## config.mk

```make
export PLATFORM = ihp-sg13g2
export DESIGN_NAME = firroot_ctrl
export DESIGN_NICKNAME = d
export VERILOG_FILES = /design/src/rtl/firroot_ctrl.sv
export SDC_FILE = /design/constraint.sdc
export NUM_CORES = 1
export LEC_CHECK = 0
export BUFFER_PORTS_ARGS = -buffer_cell sg13g2_buf_2
export CORE_ASPECT_RATIO = 0.75
export CORE_MARGIN = 20
export CORE_UTILIZATION = 54
export CTS_CLUSTER_DIAMETER = 120
export DETAILED_ROUTE_END_ITERATION = 10
export MAX_ROUTING_LAYER = Metal4
export PLACE_DENSITY_LB_ADDON = 0.05
export SYNTH_ARGS = -nofsm -noshare
export SYNTH_HDL_FRONTEND = slang
export SYNTH_SLANG_ARGS = --single-unit
```

## constraint.sdc

```tcl
create_clock -name Clk -period 1.25 [get_ports Clk]
set_input_delay 0.0625 -clock Clk [delete_from_list [all_inputs] [get_ports Clk]]
set_output_delay 0.0625 -clock Clk [all_outputs]
set_load 0.005 [all_outputs]
```

## src/rtl/firroot_ctrl.sv

```systemverilog
// firroot_ctrl: stream and coefficient sequencer for the FIRROOT datapath.
// Double-buffered taps, gated sample feed, latency-matched result capture.
module firroot_ctrl #(
  parameter int NTAPS    = 7,
  parameter int PIPE_LAT = 2
) (
  input  logic        Clk,
  input  logic        Rst_n,
  input  logic        cfg_we,
  input  logic [2:0]  cfg_addr,
  input  logic [7:0]  cfg_data,
  input  logic        cfg_commit,
  input  logic        start,
  input  logic        stop,
  input  logic        in_valid,
  input  logic [7:0]  in_data,
  output logic        in_ready,
  output logic [7:0]  Data_i,
  output logic [7:0]  B0,
  output logic [7:0]  B1,
  output logic [7:0]  B2,
  output logic [7:0]  B3,
  output logic [7:0]  B4,
  output logic [7:0]  B5,
  output logic [7:0]  B6,
  input  logic [7:0]  FIRout,
  input  logic [7:0]  ROOTout,
  output logic        out_valid,
  output logic [7:0]  fir_q,
  output logic [7:0]  root_q,
  output logic [15:0] out_count,
  output logic        busy,
  output logic        cfg_err
);

  localparam int FW = $clog2(NTAPS + 1);
  localparam logic [FW-1:0] FILL_MAX = FW'(NTAPS);
  localparam logic [FW-1:0] FILL_HIT = FW'(NTAPS - 1);
  localparam logic [3:0] FLUSH_MAX = 4'(PIPE_LAT);

  typedef enum logic [1:0] {
    IDLE  = 2'd0,
    RUN   = 2'd1,
    FLUSH = 2'd2
  } state_t;

  typedef struct packed {
    logic v;
    logic full;
  } tag_t;

  state_t state;
  state_t state_nxt;

  tag_t [PIPE_LAT:0] tag;
  tag_t              tag_in;
  logic              tag_busy;

  logic [FW-1:0] fill;
  logic [3:0]    flush_cnt;

  logic [7:0] shadow     [NTAPS];
  logic [7:0] shadow_nxt [NTAPS];
  logic [7:0] bank       [NTAPS];

  logic bank_ok;
  logic pending;
  logic accept;
  logic go;
  logic enter_idle;
  logic addr_bad;
  logic apply;
  logic hit;

  assign busy     = (state != IDLE);
  assign in_ready = (state == RUN) && !stop;
  assign accept   = in_ready && in_valid;
  assign addr_bad = cfg_we && (cfg_addr >= 3'(NTAPS));

  assign go         = (state == IDLE) && (state_nxt == RUN);
  assign enter_idle = (state != IDLE) && (state_nxt == IDLE);

  // Commit lands at once when idle, otherwise on the way back to IDLE.
  assign apply = (state == IDLE) ? cfg_commit
               : (enter_idle && (pending || cfg_commit));

  assign hit = tag[PIPE_LAT].v && tag[PIPE_LAT].full;

  assign B0 = bank[0];
  assign B1 = bank[1];
  assign B2 = bank[2];
  assign B3 = bank[3];
  assign B4 = bank[4];
  assign B5 = bank[5];
  assign B6 = bank[6];

  // New tag: marks a real sample and whether the tap window is full.
  always_comb begin
    tag_in      = '0;
    tag_in.v    = accept;
    tag_in.full = accept && (fill >= FILL_HIT);
  end

  // Any real sample still travelling through the datapath.
  always_comb begin
    tag_busy = 1'b0;
    for (int i = 0; i <= PIPE_LAT; i++) begin
      tag_busy = tag_busy | tag[i].v;
    end
  end

  // Sequencer next state.
  always_comb begin
    state_nxt = state;
    unique case (state)
      IDLE: begin
        if (start && !stop && bank_ok) begin
          state_nxt = RUN;
        end
      end
      RUN: begin
        if (stop) begin
          state_nxt = FLUSH;
        end
      end
      FLUSH: begin
        if (flush_cnt == FLUSH_MAX && !tag_busy) begin
          state_nxt = IDLE;
        end
      end
      default: state_nxt = IDLE;
    endcase
  end

  // Sequencer state register.
  always_ff @(posedge Clk or negedge Rst_n) begin
    if (!Rst_n) begin
      state <= IDLE;
    end else begin
      state <= state_nxt;
    end
  end

  // Drain timer: edges spent in FLUSH.
  always_ff @(posedge Clk or negedge Rst_n) begin
    if (!Rst_n) begin
      flush_cnt <= '0;
    end else if (state != FLUSH) begin
      flush_cnt <= '0;
    end else if (flush_cnt != FLUSH_MAX) begin
      flush_cnt <= flush_cnt + 4'd1;
    end
  end

  // Tap window fill level since start.
  always_ff @(posedge Clk or negedge Rst_n) begin
    if (!Rst_n) begin
      fill <= '0;
    end else if (go) begin
      fill <= '0;
    end else if (accept && fill != FILL_MAX) begin
      fill <= fill + FW'(1);
    end
  end

  // Sample feed; bubbles push zeros since the FIR never stalls.
  always_ff @(posedge Clk or negedge Rst_n) begin
    if (!Rst_n) begin
      Data_i <= '0;
      tag    <= '0;
    end else begin
      Data_i <= accept ? in_data : 8'd0;
      tag    <= {tag[PIPE_LAT-1:0], tag_in};
    end
  end

  // Result capture aligned to the datapath latency.
  always_ff @(posedge Clk or negedge Rst_n) begin
    if (!Rst_n) begin
      out_valid <= 1'b0;
      fir_q     <= '0;
      root_q    <= '0;
    end else begin
      out_valid <= hit;
      if (hit) begin
        fir_q  <= FIRout;
        root_q <= ROOTout;
      end
    end
  end

  // Result counter, restarted by each start.
  always_ff @(posedge Clk or negedge Rst_n) begin
    if (!Rst_n) begin
      out_count <= '0;
    end else if (go) begin
      out_count <= '0;
    end else if (hit) begin
      out_count <= out_count + 16'd1;
    end
  end

  // Shadow bank with the same-cycle write folded in.
  always_comb begin
    for (int i = 0; i < NTAPS; i++) begin
      shadow_nxt[i] = shadow[i];
      if (cfg_we && cfg_addr == 3'(i)) begin
        shadow_nxt[i] = cfg_data;
      end
    end
  end

  // Shadow register.
  always_ff @(posedge Clk or negedge Rst_n) begin
    if (!Rst_n) begin
      for (int i = 0; i < NTAPS; i++) begin
        shadow[i] <= '0;
      end
    end else begin
      for (int i = 0; i < NTAPS; i++) begin
        shadow[i] <= shadow_nxt[i];
      end
    end
  end

  // Live bank and the flag that a bank has ever been committed.
  always_ff @(posedge Clk or negedge Rst_n) begin
    if (!Rst_n) begin
      for (int i = 0; i < NTAPS; i++) begin
        bank[i] <= '0;
      end
      bank_ok <= 1'b0;
    end else if (apply) begin
      for (int i = 0; i < NTAPS; i++) begin
        bank[i] <= shadow_nxt[i];
      end
      bank_ok <= 1'b1;
    end
  end

  // Commit requested while streaming waits here.
  always_ff @(posedge Clk or negedge Rst_n) begin
    if (!Rst_n) begin
      pending <= 1'b0;
    end else if (apply) begin
      pending <= 1'b0;
    end else if (cfg_commit && state != IDLE) begin
      pending <= 1'b1;
    end
  end

  // Error pulse: bad address or start with no usable bank.
  always_ff @(posedge Clk or negedge Rst_n) begin
    if (!Rst_n) begin
      cfg_err <= 1'b0;
    end else begin
      cfg_err <= addr_bad
              || (state == IDLE && start && !stop && !bank_ok);
    end
  end

endmodule

```

## ihp-sg13g2_excerpts/config.mk

```make
# Excerpt of ihp-sg13g2/config.mk
# A value set with ?= is a default, which the design's own settings replace.
export DONT_USE_CELLS += \
sg13g2_lgcp_1 \
sg13g2_sighold \
sg13g2_slgcp_1 \
sg13g2_dfrbp_2
export MIN_ROUTING_LAYER    ?= Metal2
export MAX_ROUTING_LAYER    ?= Metal5
```

## ihp-sg13g2_excerpts/tech.lef

```lef
# Excerpt of ihp-sg13g2/lef/sg13g2_tech.lef
LAYER Metal1
  TYPE ROUTING ;
  DIRECTION HORIZONTAL ;
  PITCH 0.42 ;
  WIDTH 0.16 ;
END Metal1
LAYER Metal2
  TYPE ROUTING ;
  DIRECTION VERTICAL ;
  PITCH 0.48 ;
  WIDTH 0.20 ;
END Metal2
LAYER Metal3
  TYPE ROUTING ;
  DIRECTION HORIZONTAL ;
  PITCH 0.42 ;
  WIDTH 0.20 ;
END Metal3
LAYER Metal4
  TYPE ROUTING ;
  DIRECTION VERTICAL ;
  PITCH 0.48 ;
  WIDTH 0.20 ;
END Metal4
LAYER Metal5
  TYPE ROUTING ;
  DIRECTION HORIZONTAL ;
  PITCH 0.42 ;
  WIDTH 0.20 ;
END Metal5
# Excerpt of ihp-sg13g2/lef/sg13g2_stdcell.lef
SITE CoreSite
  CLASS CORE ;
  SIZE 0.48 BY 3.78 ;
END CoreSite
```

## ihp-sg13g2_excerpts/setRC.tcl

```tcl
# Excerpt of ihp-sg13g2/setRC.tcl
# kohm/um and pF/um, for estimates until the routed wires are extracted.
set_layer_rc -layer Metal2 -resistance 2.53519E-03 -capacitance 1.69121E-04
set_layer_rc -layer Metal3 -resistance 1.54329E-03 -capacitance 1.82832E-04
set_layer_rc -layer Metal4 -resistance 6.31424E-04 -capacitance 1.66454E-04
set_layer_rc -layer Metal5 -resistance 6.84051E-04 -capacitance 8.57431E-05
set_wire_rc -signal -resistance 2.07259E-03 -capacitance 1.73072E-04
set_wire_rc -clock -resistance 2.48603E-03 -capacitance 1.44812E-04
```

## ihp-sg13g2_excerpts/cells.lib

```liberty
/* Parts of the Liberty data used for synthesis and timing (excerpt, values as in the source). It
   holds, for a selection of cell families, the type with the most instances after synthesis of the
   first run. It also covers part of the worst setup path after synthesis of the first run. Delay
   tables are given for some arcs of that path, cut to the rows and columns near its slews and
   loads. Of an arc's conditions, only those that set its delay on the path are kept. Other cells,
   attributes and tables are omitted. */
/* ihp-sg13g2/lib/sg13g2_stdcell_typ_1p20V_25C.lib */
library (sg13g2_stdcell_typ_1p20V_25C) {
  delay_model : table_lookup;
  capacitive_load_unit (1,pf);
  leakage_power_unit : "1pW";
  time_unit : "1ns";
  voltage_unit : "1V";
  nom_temperature : 25;
  nom_voltage : 1.2;
  operating_conditions (sg13g2_stdcell_typ_1p20V_25C) {
    process : 1;
    temperature : 25;
    voltage : 1.2;
  }
  lu_table_template (TIMING_DELAY_7x7ds1) {
    variable_1 : input_net_transition;
    variable_2 : total_output_net_capacitance;
  }
  cell (sg13g2_a21oi_2) {
    area : 14.5152;
    pin (Y) {
      direction : "output";
      function : "!((A1*A2)+B1)";
      timing () {
        related_pin : "A2";
        timing_sense : negative_unate;
        timing_type : combinational;
        cell_fall (TIMING_DELAY_7x7ds1) {
          index_1 ("0.0186, 0.0966");
          index_2 ("0.001, 0.0468, 0.078");
          values ( \
            "0.0407251, 0.137925, 0.202065", \
            "0.0687005, 0.175312, 0.239961" \
          );
        }
      }
    }
    pin (A1) {
      direction : "input";
      capacitance : 0.00581304;
      rise_capacitance : 0.00575811;
      fall_capacitance : 0.00586796;
    }
    pin (A2) {
      direction : "input";
      capacitance : 0.00608028;
      rise_capacitance : 0.00617136;
      fall_capacitance : 0.0059892;
    }
    pin (B1) {
      direction : "input";
      capacitance : 0.00564011;
      rise_capacitance : 0.00578165;
      fall_capacitance : 0.00549856;
    }
  }
  cell (sg13g2_buf_1) {
    area : 7.2576;
    cell_leakage_power : 110.317;
    pin (X) {
      direction : "output";
      function : "A";
    }
    pin (A) {
      direction : "input";
      capacitance : 0.00226339;
      rise_capacitance : 0.00229273;
      fall_capacitance : 0.00223405;
    }
  }
  cell (sg13g2_buf_4) {
    area : 14.5152;
    pin (X) {
      direction : "output";
      function : "A";
      timing () {
        related_pin : "A";
        timing_sense : positive_unate;
        timing_type : combinational;
        cell_rise (TIMING_DELAY_7x7ds1) {
          index_1 ("0.0966, 0.174");
          index_2 ("0.001, 0.0936");
          values ( \
            "0.112562, 0.189354", \
            "0.142069, 0.221334" \
          );
        }
      }
    }
    pin (A) {
      direction : "input";
      capacitance : 0.00370215;
      rise_capacitance : 0.0038592;
      fall_capacitance : 0.00354511;
    }
  }
  cell (sg13g2_dfrbpq_1) {
    area : 48.9888;
    cell_leakage_power : 510.516;
    pin (Q) {
      direction : "output";
      function : "IQ";
      timing () {
        related_pin : "CLK";
        timing_sense : non_unate;
        timing_type : rising_edge;
        cell_rise (TIMING_DELAY_7x7ds1) {
          index_1 ("0.0186, 0.0966");
          index_2 ("0.001, 0.0234");
          values ( \
            "0.156312, 0.221556", \
            "0.193883, 0.259702" \
          );
        }
      }
    }
    pin (CLK) {
      direction : "input";
      capacitance : 0.00276968;
      rise_capacitance : 0.00296935;
      fall_capacitance : 0.00253673;
    }
    pin (D) {
      direction : "input";
      capacitance : 0.00141962;
      rise_capacitance : 0.00140953;
      fall_capacitance : 0.00142972;
    }
    pin (RESET_B) {
      direction : "input";
      capacitance : 0.00508666;
      rise_capacitance : 0.00509659;
      fall_capacitance : 0.00507838;
    }
    ff (IQ,IQN) {
      clear : "RESET_B'";
      clocked_on : "CLK";
      next_state : "D";
    }
  }
  cell (sg13g2_mux2_1) {
    area : 18.144;
    cell_leakage_power : 246.339;
    pin (X) {
      direction : "output";
      function : "(!S*A0)+(S*A1)";
      timing () {
        related_pin : "S";
        timing_sense : negative_unate;
        timing_type : combinational;
        when : "(A0 * !A1)";
        cell_fall (TIMING_DELAY_7x7ds1) {
          index_1 ("0.0186, 0.0966");
          index_2 ("0.001, 0.0234");
          values ( \
            "0.138607, 0.204684", \
            "0.171992, 0.237997" \
          );
        }
      }
    }
    pin (A0) {
      direction : "input";
      capacitance : 0.00278055;
      rise_capacitance : 0.00282301;
      fall_capacitance : 0.00273808;
    }
    pin (A1) {
      direction : "input";
      capacitance : 0.00288461;
      rise_capacitance : 0.0029269;
      fall_capacitance : 0.00284232;
    }
    pin (S) {
      direction : "input";
      capacitance : 0.00505031;
      rise_capacitance : 0.00509659;
      fall_capacitance : 0.00500403;
    }
  }
  cell (sg13g2_nor2_1) {
    area : 7.2576;
    cell_leakage_power : 82.9235;
    pin (Y) {
      direction : "output";
      function : "!(A+B)";
    }
    pin (A) {
      direction : "input";
      capacitance : 0.00304068;
      rise_capacitance : 0.00301218;
      fall_capacitance : 0.00306918;
    }
    pin (B) {
      direction : "input";
      capacitance : 0.00291906;
      rise_capacitance : 0.00299277;
      fall_capacitance : 0.00284534;
    }
  }
  cell (sg13g2_nor2b_2) {
    area : 12.7008;
    pin (Y) {
      direction : "output";
      function : "!(A+!B_N)";
      timing () {
        related_pin : "B_N";
        timing_sense : positive_unate;
        timing_type : combinational;
        cell_rise (TIMING_DELAY_7x7ds1) {
          index_1 ("0.0186, 0.0966");
          index_2 ("0.001, 0.0468");
          values ( \
            "0.0785573, 0.213982", \
            "0.116584, 0.252127" \
          );
        }
      }
    }
    pin (A) {
      direction : "input";
      capacitance : 0.00567165;
      rise_capacitance : 0.00582798;
      fall_capacitance : 0.00551533;
    }
    pin (B_N) {
      direction : "input";
      capacitance : 0.00268047;
      rise_capacitance : 0.00272502;
      fall_capacitance : 0.00263592;
    }
  }
}
```

# After elaboration in Yosys (flattened, before gate mapping)
# Index checks and enable logic that the tools add are counted.
# totals
ff_bits	171
latchBits	0
ram_bits	0
mem_bits_ro	0
input_bits	42
output_inout_bits	100
elab_cells	108
memories	0
# classes
n_addsub	3
n_mul	0
div_mod_pow	0
n_lt_le_gt_ge	2
eq_ne	13
shifts	0
mux	21
n_bitwise	2
reduce_logical	36
# ops
cell	n
8-bit two-way mux	8
16-bit two-way mux	2
1-bit logical AND	23
16-bit by 1-bit adder with 16-bit output (second input constant)	1
2-bit nonzero test	5
3-bit equality test (second input constant)	3
4-bit two-way mux	2
3-bit by 2-bit equality test with 1-bit output (second input constant)	2
3-bit greater-or-equal comparator (second input constant)	2
2-bit two-way mux	3
3-bit two-way mux	2
2-bit case mux with 3 select lines	1
4-bit by 1-bit adder with 4-bit output (second input constant)	1
2-bit by 1-bit equality test with 1-bit output (second input constant)	2
4-bit by 2-bit equality test with 1-bit output (second input constant)	1
2-bit zero test	2
4-bit by 2-bit inequality test with 1-bit output (second input constant)	1
3-bit by 1-bit adder with 3-bit output (second input constant)	1
3-bit by 1-bit equality test with 1-bit output (second input constant)	1
1-bit zero test	3
3-bit zero test	1
1-bit two-way mux	3
3-bit inequality test (second input constant)	1
2-bit equality test (second input constant)	1
3 further kinds	5

# Longest topological paths before layout
# Gate-level depths: netlist of the first run.
# logic_depth
depth_word	11
mapped_depth	6
mapped_depth_nobuf	4

# Worst setup path after synthesis of the first run
# Ideal clock, no wire load.
# synth_timing
path_kind	flip-flop to flip-flop
from	register flush_cnt[1]
to	register bank (netlist bit B3[0])
setup_time_ns	0.122
arrival_ns	0.987
required_time_ns	1.128
path_slack_ns	0.141
stages_incl_launch_ff	7
path_buffers	2
synth_period_minus_slack_ns	1.109
cell_sequence	dfrbpq_1 nor2b_2 a21oi_2 nor4_2 buf_4 buf_8 mux2_1
# synth_via
elab_chain_len	8
# synth_lines
element	line_no	source
from (decl)	60	logic [3:0] flush_cnt;
from (signal assigned)	151	flush_cnt <= flush_cnt + 4'd1;
4-bit by 2-bit equality test with 1-bit output	127	if (flush_cnt == FLUSH_MAX && !tag_busy) begin
1-bit logical AND	127	
2-bit two-way mux	127	
2-bit case mux with 3 select lines	115	unique case (state)
2-bit zero test	81	assign enter_idle = (state != IDLE) && (state_nxt == IDLE);
1-bit logical AND	81	
1-bit logical AND	85	: (enter_idle && (pending || cfg_commit));
1-bit two-way mux	84	assign apply = (state == IDLE) ? cfg_commit
to (signal, indexed assignment)	235	bank[i] <= shadow_nxt[i];
to (decl)	64	logic [7:0] bank [NTAPS];
# No other way between the ends.
# A chain may end at the register's enable or synchronous reset.

# Final worst setup path of the first run
# layout_timing
from	register flush_cnt[1]
to	register bank (netlist bit B6[6])
# The elaborated chain is that of the path after synthesis.

# Use of the excerpt's cells after synthesis of the first run
# synth_cell_usage
lib_cell	n	total_area_um2
dfrbpq_1	171	8377.1
mux2_1	129	2340.6
nor2_1	28	203.2
buf_1	20	145.2
a21oi_2	1	14.5
buf_4	1	14.5
nor2b_2	1	12.7
other types (22)	103	1099.5
all cells	454	12207.3

# Worst setup path after synthesis of the first run, arc by arc
# Ideal clock, no wire load.
# synth_launch
path_kind	flip-flop to flip-flop
launch_clock_arrival_ns	0.0000
# synth_arcs
lib_cell	arc	edge_in_out	input_transition_ns	fanout	load_cap_pF	cell_delay_ns
dfrbpq_1	CLK -> Q	rise -> rise	0.0000	4	0.0142	0.1858
nor2b_2	B_N -> Y	rise -> rise	0.0679	1	0.0062	0.1179
a21oi_2	A2 -> Y	rise -> fall	0.0494	3	0.0111	0.0741
nor4_2	A -> Y	fall -> rise	0.0594	3	0.0092	0.1737
buf_4	A -> X	rise -> rise	0.1404	10	0.0618	0.1806
buf_8	A -> X	rise -> rise	0.0798	10	0.0510	0.1053
mux2_1	S -> X	rise -> fall	0.0409	1	0.0014	0.1494
# synth_path_end
arrival_ns	0.9869
required_time_ns	1.1282
path_slack_ns	0.1413

==> results of run 1 <==
-- repair_timing --
action,in CTS,in global routing
cloned,0,0
hold endpoints to repair,71,0
setup endpoints to repair,6,39
pin swaps,0,1
resized for setup,1,5
setup buffers,0,1
hold buffers,38,0
-- cells by family (layout without fill, tap and decap cells) --
logic type	count (synthesis)	count (layout)	synth area share, %
AO/OA/AOI/OAI	7	7	0.609
multiplexers	129	129	19.2
buffers and inverters	39	312	2.71
AND/OR/NAND/NOR	90	90	6.75
XOR/XNOR	18	18	2.14
flip-flops	171	171	68.6
-- per-layer routing --
metal	vias up	routed length, µm	share of wire [%]	global-route usage (%)
Metal1	2252	-	-	-
Metal2	2022	12100	53	20.4
Metal3	32	10500	46	13.9
Metal4	0	144	0.63	0
Metal5	-	0	0	-
-- where the power goes --
part / switching, mW / internal (mW)
combinational: 1.08 / 1.85
sequential: 0.460 / 9.31
clock: 1.74 / 3.82
total: 3.28 / 15.0
-- worst paths after layout --
path | from | slack (ns) | end
max | flush_cnt[1]$_DFFE_PN0P_ | 0.07 | B6[6]$_DFFE_PN0P_
min | cfg_addr[1] | 0.05 | shadow[39]$_DFF_PN0_
max reg2reg | flush_cnt[1]$_DFFE_PN0P_ | 0.07 | B6[6]$_DFFE_PN0P_
min reg2reg | tag[2]$_DFF_PN0_ | 0.20 | tag[4]$_DFF_PN0_
max in group asynchronous | Rst_n | 0.76 | out_count[10]$_DFFE_PN0P_
min in group asynchronous | Rst_n | 0.06 | B2[0]$_DFFE_PN0P_
-- sequential cells by signal, summed over array words and instances (netlist names), 4 cells and up --
name / flops
fir_q: 8
B5: 8
B6: 8
B2: 8
B0: 8
Data_i: 8
out_count: 16
shadow: 56
tag: 6
B3: 8
B1: 8
flush_cnt: 4
root_q: 8
B4: 8
-- placed cells by master, fill, tap and decap left out, types with 11 or more instances in the layout --
master         count
inv_1             21
buf_8             39
buf_1             35
nor2_1            28
mux2_1           129
xnor2_1           11
dfrbpq_1         170
buf_16            16
dlygate4sd3_1     38
buf_2            157
-- final cells by class --
| type | count | area (µm²) | share of cell area [%] |
|---|---|---|---|
| sequential | 171 | 8380 | 52.3 |
| multi-input combinational | 244 | 3510 | 21.9 |
| timing repair buffer | 242 | 2530 | 15.8 |
| clock buffer | 49 | 1500 | 9.38 |
| clock inverter | 11 | 59.9 | 0.373 |
| inverter | 10 | 54.4 | 0.339 |
-- worst min-delay path: stages --
cell and delay [ns]:
buf_2 0.09, nand3_1 0.07, mux2_1 0.15
==> results by group, run 1 <==
Outcome
  • Status: finished, violations left
  • Failing checks: fanout limit

CTS
  • Worst-path clk slew: 0.03 ns
  • TritonCTS clock tree: done
  • Num CTS Buffers: 49
  • Later-pin clock latency in the skew report: 0.37 ns
  • H-Tree Depth: 5
  • CTS Buffer Depth: 3
  • Root buffer cell: buf_8
  • Clock sinks: 171

Timing
  • Final period util: 94.5%
  • Max-fanout violation count: 1
  • Final hold vios: 0
  • Min setup slack post-route: 0.0691 ns
  • Pins Over Slew Limit: 0
  • Final setup fails: 0
  • Fmax: 0.847 GHz
  • Final hold slack: 0.0477 ns
  • Fin crit period: 1.18 ns
  • Setup_tns: 0 ns
  • Max Clock Skew: 0.00668 ns
  • Slew @ Worst Pin: 0.397 ns
  • Unrepaired setup endpoints after global routing: yes
  • Slew HR: 84.2%

Critical path
  • Crit path DAT: 1.43 ns
  • Crit start category: flip-flop
  • Critical path fanouts, max: 8
  • Register-to-Register Path Depth: 6
  • Critical path's top delay family: simple AND/OR/NAND/NOR gates
  • Element type at the critical path end: flip-flop
  • Crit-path slowest cell: nor4_2
  • CP peak stage delay: 0.21 ns
  • Worst-path cell chain: nor2b_2 -> a21oi_2 -> nor4_2 -> buf_2 -> buf_4 -> mux2_1
  • Worst EP required: 1.50 ns
  • Buf/Inv on CP: 2
  • Crit Path Class: reg2reg
  • Worst path depth: 6

Routing
  • Via count: 4306
  • Vias per std cell: 5.92
  • Detail Route Antenna Nets: 0
  • WL per Instance: 31.3 µm
  • Final wirelength: 22800 µm
  • DRC errors left: 0
  • Initial DRT Pass Iterations: 4
  • Iteration-0 DRC Markers: 164

Synth
  • Cell taking the most area after synthesis: dfrbpq_1
  • Top cell type's share of synthesized area: 68.6%
  • Cell variety after synth: 29
  • Mapped Cells: 454
  • Post-synthesis sequential area ratio: 68.6%
  • Synthesized net count: 496
  • Syn avg cell area: 26.9 µm²
  • Synthesized area: 0.0122 mm²
  • Yosys warns: 1
  • Synth top area cells: dfrbpq_1 69%, mux2_1 19%, nor2_1 1.7%
  • Synth Flop Type: dfrbpq_1
  • Count of state elements after synthesis: 171
  • Most used standard cell by instance count after synthesis: dfrbpq_1
  • Synth cell count leaders: 171 x dfrbpq_1, 129 x mux2_1, 28 x nor2_1

Die
  • Total die area: 0.0364 mm²
  • Top Ports: 142
  • Core footprint: 0.0216 mm²
  • Tap Cells: 0
  • Initial Util: 56.5%
  • Chip Width: 214 µm
  • Die H: 170 µm
  • Row count: 33

Job
  • Max-cap viol count: 0

Pwr
  • Power after layout: 18.3 mW
  • Leakage: 500 nW
  • Pwr per Cell Area: 1140 mW/mm²
  • Peak VDD IR: 8040 µV

Global routing
  • Global-route wire length before repair: 34600 µm
  • GRT Residual Overflow: 0
  • Largest net degree at the start of global routing: 17
  • Vias in the first global route: 4810
  • Initial antenna violation count: 0
  • GRT Total Usage: 11.7%

Placement
  • Placed Cells: 628
  • Placed inst area: 0.0138 mm²
  • PortBufs: 141
  • RD Place Congestion: 0.634
  • Pre-CTS WS: 0.00761 ns
  • Post-detail-place hpwl: 16400 µm

Worst hold path
  • HP Class: in2reg
  • WHS Path Cells: 3

Final layout
  • Layout fillers: 818
  • # nets final: 760
  • Final Core Density: 74.2%
  • N_diodes: 0
  • P&R area growth vs syn: 31.4%
  • Design Area, Final: 0.0160 mm²
  • Post-Layout Cell Count: 727
  • Share of cells above drive strength 1: 30.9%
(Power assumes the default switching activity.)
==> run 2: changes to the inputs <==
Settings changed: SETUP_SLACK_MARGIN set to 0.4.
==> run 2 against run 1 <==
Compared with the run above: the run still ends with fanout limit unresolved; setup slack better by 0.047 ns; core utilization is 2.9 points higher; first-iteration DRC count is 7.3% higher; critical path depth is 1 higher; global-route usage is 0.31 points higher; die area stayed put; clock skew is 0.0017 ns lower; sequential share of layout area is 1.8 points lower; routed wire length is 4.5% higher; via count is 3.3% higher; critical path type unchanged.
==> results by group, run 2 (synthesis results as in run 1) <==
Routing
  • Via count: 4450
  • DRC errors left: 0
  • Final wirelength: 23800 µm
  • Initial DRT Pass Iterations: 4
  • Vias per std cell: 5.82
  • WL per Instance: 31.2 µm
  • Detail Route Antenna Nets: 0
  • Iteration-0 DRC Markers: 176

Final layout
  • Post-Layout Cell Count: 764
  • Area of the multi-input gates: 0.00362 mm²
  • Design Area, Final: 0.0167 mm²
  • Top flop regs: shadow x56, out_count x16
  • Commonest non-fill, non-tap cell in the layout: buf_2
  • N_diodes: 0
  • Max reg flops: 56
  • Reg area: 0.00839 mm²
  • Commonest cells after routing, fill and taps aside: 163 x buf_2, 162 x dfrbpq_1, 129 x mux2_1, 56 x buf_1, 48 x buf_8
  • # nets final: 796
  • Final Core Density: 77.0%
  • Largest Register: shadow
  • Share of cells above drive strength 1: 34.8%
  • Layout fillers: 783
  • P&R area growth vs syn: 36.4%

CTS
  • Worst-path clk slew: 0.03 ns
  • TritonCTS clock tree: done
  • Clock sinks: 171
  • Root buffer cell: buf_8
  • Later-pin clock latency in the skew report: 0.36 ns
  • H-Tree Depth: 5
  • Num CTS Buffers: 49
  • CTS Buffer Depth: 3

Placement
  • RD Place Congestion: 0.641
  • Pre-CTS WS: 0.0392 ns
  • Post-detail-place hpwl: 16500 µm
  • PortBufs: 141
  • Placed Cells: 631
  • Placed inst area: 0.0138 mm²

Job
  • Max-cap viol count: 0

Critical path
  • CP peak stage delay: 0.20 ns
  • Critical path's top delay family: simple AND/OR/NAND/NOR gates
  • Buf/Inv on CP: 3
  • Crit path DAT: 1.38 ns
  • CP most frequent cell: buf_8
  • Crit-path slowest cell: dfrbpq_2
  • Crit Path Class: reg2reg
  • Critical path fanouts, max: 8
  • Crit start category: flip-flop
  • Worst-path cell chain: nand2b_2 -> nor2_2 -> nor4_2 -> buf_1 -> buf_8 -> buf_8 -> mux2_1
  • Element type at the critical path end: flip-flop
  • Worst EP required: 1.49 ns

Outcome
  • Failing checks: fanout limit
  • Status: finished, violations left

Global routing
  • GRT Total Usage: 12.0%
  • Largest net degree at the start of global routing: 17
  • GRT Residual Overflow: 0
  • Initial antenna violation count: 0
  • Global-route wire length before repair: 35500 µm
  • Vias in the first global route: 4851

Timing
  • Max Clock Skew: 0.00494 ns
  • Fin crit period: 1.13 ns
  • Setup_tns: 0 ns
  • Min setup slack post-route: 0.116 ns
  • Final hold slack: 0.00729 ns
  • Final setup fails: 0
  • Max-fanout violation count: 1
  • Pins Over Slew Limit: 0
  • Final period util: 90.7%
  • Final hold vios: 0
  • Unrepaired setup endpoints after global routing: yes
  • Slew HR: 84.5%
  • Slew @ Worst Pin: 0.389 ns
  • Fmax: 0.882 GHz

Die
  • Top Ports: 142
  • Tap Cells: 0
  • Die H: 170 µm
  • Row count: 33
  • Core footprint: 0.0216 mm²
  • Total die area: 0.0364 mm²
  • Chip Width: 214 µm
  • Initial Util: 56.5%

Pwr
  • Peak VDD IR: 14000 µV
  • Power after layout: 18.7 mW
  • Pwr per Cell Area: 1130 mW/mm²
  • Leakage: 475 nW

Worst hold path
  • HP Class: in2reg
[run 2: cell type report]
cell class | instances | area share, %
clock buffers | 50 | 9.08
repair buffers | 278 | 18.1
clock inverters | 11 | 0.360
flip-flops and latches | 171 | 50.4
multi-input cells | 244 | 21.7
inverters | 10 | 0.327
[run 2: final timing paths]
path                                         start                    to  slack, ns  cells after the start
max in group asynchronous                    Rst_n   fill[0]$_DFFE_PN0P_       0.69                      4
worst max register to register  state[0]$_DFF_PN0_     B2[4]$_DFFE_PN0P_       0.12                      7
worst min register to register    tag[0]$_DFF_PN0_      tag[2]$_DFF_PN0_       0.20                      0
worst max-delay path            state[0]$_DFF_PN0_     B2[4]$_DFFE_PN0P_       0.12                      7
min in group asynchronous                    Rst_n   shadow[4]$_DFF_PN0_       0.11                      2
worst min-delay path                   cfg_data[4]  shadow[36]$_DFF_PN0_      0.007                      2
[run 2: power breakdown]
part           switching, mW  internal, mW  total, mW
combinational           1.20          2.19       3.39
clock                   1.76          3.83       5.59
sequential             0.442          9.32       9.76
total                   3.40          15.3       18.7
[run 2: per-layer routing]
metal,up-vias,wire length [µm],track usage [%]
Metal1,2321,-,-
Metal2,2066,13000,21.7
Metal3,63,10400,13.7
Metal4,0,347,0
Metal5,-,0,-
[run 2: what timing repair did]
item                                   in CTS  in global routing
hold buffers                               38                  1
endpoints found under the hold margin      51                  1
gates resized for setup                    46                 18
pin swaps                                  19                 22
setup buffers                              18                 15
setup endpoints to repair                  99                101
[run 2: worst reg2reg max path, delay by kind of cell, from the launching register on]
kind                   cells  stage delay, ns
DFF                        1            0.20
buffers and inverters      3            0.32
muxes                      1            0.16
and+or+nand+nor            3            0.33
==> run 3: changes to the inputs <==
Settings changed: CORE_UTILIZATION 54 to 45, CTS_CLUSTER_DIAMETER 120 to 50, SETUP_SLACK_MARGIN 0.4 to 0.3.
==> run 3 against run 2 <==
Compared with the run above: critical path type unchanged; hold slack lost 0.14 ns; critical path depth did not move; sequential share of layout area down 0.54 points; critical endpoint is now B1[7]$_DFFE_PN0P_; final area is 1.2% higher; the flow finishes with violations (hold timing, fanout limit).
==> results by group, run 3 (synthesis results as in run 1) <==
Outcome
  • Status: finished, violations left
  • Failing checks: hold timing, fanout limit

Final layout
  • Area of the multi-input gates: 0.00361 mm²
  • Reg area: 0.00840 mm²
  • Commonest non-fill, non-tap cell in the layout: buf_2
  • Max reg flops: 56
  • N_diodes: 0
  • P&R area growth vs syn: 38.0%
  • Share of cells above drive strength 1: 35.5%
  • Commonest cells after routing, fill and taps aside: 163 x buf_2, 157 x dfrbpq_1, 129 x mux2_1, 57 x buf_1, 47 x buf_8
  • # nets final: 803
  • Largest Register: shadow
  • Layout fillers: 1194
  • Top flop regs: shadow x56, out_count x16
  • Design Area, Final: 0.0169 mm²

Pwr
  • Clock network power share: 29.5%
  • Power after layout: 19.0 mW
  • Peak VDD IR: 12000 µV
  • Pwr per Cell Area: 1130 mW/mm²
  • Leakage: 770 nW
  • Combinational Power Share: 19.0%
  • Reg power frac: 51.5%
  • Net Sw Frac: 18.2%
  • Internal Power: 15.5 mW
  • P_sw: 3.45 mW

Job
  • Max-cap viol count: 0

Critical path
  • Crit Path Class: reg2reg
  • CP peak stage delay: 0.20 ns
  • Crit path DAT: 1.37 ns
  • Worst-path cell chain: nand2b_2 -> nor2_2 -> nor4_2 -> buf_8 -> buf_1 -> buf_8 -> mux2_1
  • Worst EP required: 1.50 ns
  • Crit-path slowest cell: dfrbpq_2
  • CP most frequent cell: buf_8
  • Element type at the critical path end: flip-flop
  • Critical path fanouts, max: 7
  • Critical path's top delay family: simple AND/OR/NAND/NOR gates
  • Crit start category: flip-flop
  • Buf/Inv on CP: 3

Timing
  • Final setup fails: 0
  • Final hold vios: 1
  • Unrepaired setup endpoints after global routing: yes
  • Max Clock Skew: 0.00894 ns
  • Fin crit period: 1.12 ns
  • Max-fanout violation count: 1
  • Final hold slack: -0.128 ns
  • Final period util: 89.7%
  • Pins Over Slew Limit: 0
  • Fmax: 0.892 GHz
  • Setup_tns: 0 ns
  • Slew @ Worst Pin: 0.262 ns
  • Slew HR: 89.6%

Routing
  • Initial DRT Pass Iterations: 4
  • DRC errors left: 0
  • Final wirelength: 24200 µm
  • Via count: 4409
  • Detail Route Antenna Nets: 0
  • Vias per std cell: 5.73
  • WL per Instance: 31.4 µm
  • Iteration-0 DRC Markers: 120

Die
  • Chip Width: 230 µm
  • Core footprint: 0.0265 mm²
  • Top Ports: 142
  • Initial Util: 46.0%
  • Row count: 37
  • Die H: 183 µm
  • Tap Cells: 0
  • Total die area: 0.0420 mm²

CTS
  • Worst-path clk slew: 0.03 ns
  • H-Tree Depth: 5
  • Hold_buf cts: 39
  • Later-pin clock latency in the skew report: 0.38 ns
  • TritonCTS clock tree: done
  • CTS Buffer Depth: 3
  • Num CTS Buffers: 49
  • Clock sinks: 171
  • Root buffer cell: buf_8

Global routing
  • GRT Residual Overflow: 0
  • Initial antenna violation count: 0
  • Global-route wire length before repair: 36000 µm
  • GRT Total Usage: 10.5%
  • Largest net degree at the start of global routing: 17
  • Vias in the first global route: 4895

Placement
  • PortBufs: 141
  • Post-detail-place hpwl: 17000 µm
  • Placed inst area: 0.0139 mm²
  • RD Place Congestion: 0.626

Worst hold path
  • HP Class: in2reg
[run 3: cell count changes in the layout (fill, tap and decap cells not counted), sizes merged]
cell	previous run	this run
buf	289	295
[run 3: metal layers]
| layer | GRT usage, % | vias up | wire length, µm |
|---|---|---|---|
| Metal2 | 18.7 | 2049 | 13300 |
| Metal5 | - | - | 0 |
| Metal3 | 12.4 | 22 | 10800 |
| Metal4 | 0 | 0 | 107 |
| Metal1 | - | 2338 | - |
[run 3: through the flow]
| stage | utilization [%] | std cells | worst slack, ns |
|---|---|---|---|
| floorplan | - | 454 | 0.228 |
| global placement | 52.4 | 631 | 0.0623 |
| detailed placement | 52.4 | 631 | 0.0435 |
| CTS | 62.2 | 752 | 0.128 |
| global route | 63.6 | 770 | 0.0831 |
| finish | 63.6 | 770 | 0.129 |
[run 3: power groups by stage]
stage	clock network (mW)	registers [mW]	logic [mW]
4_1_cts	5.64	9.79	3.28
2_1_floorplan	0	9.71	1.75
5_1_grt	5.88	9.89	3.90
3_3_place_gp	0	9.82	2.93
3_5_place_dp	0	9.84	2.95
6_report	5.59	9.78	3.61
[run 3: path summary, 6_finish.rpt]
check	startpoint	to	slack, ns	depth (start not counted)
min in group asynchronous	Rst_n	shadow[14]$_DFF_PN0_	0.07	2
setup reg to reg	state[0]$_DFF_PN0_	B1[7]$_DFFE_PN0P_	0.13	7
setup / recovery	state[0]$_DFF_PN0_	B1[7]$_DFFE_PN0P_	0.13	7
hold / removal	cfg_commit	pending$_DFFE_PN0P_	-0.13	2
hold reg to reg	tag[2]$_DFF_PN0_	tag[4]$_DFF_PN0_	0.19	0
max in group asynchronous	Rst_n	fir_q[6]$_DFFE_PN0P_	0.82	4
[run 3: timing repair]
item | 4_1_cts | 5_1_grt
setup endpoints to repair | 82 | 82
pin swaps | 13 | 19
resized for setup | 39 | 27
setup buffers | 22 | 18
endpoints found under the hold margin | 73 | 1
cloned | 0 | 0
[run 3: cell type report]
cell class                      instances  share of cell area [%]
Inverter                               10                   0.323
Timing Repair Buffer                  285                    19.1
Clock inverter                         11                   0.355
Sequential cell                       171                    49.9
Clock buffer                           49                    8.93
Multi-Input combinational cell        244                    21.4
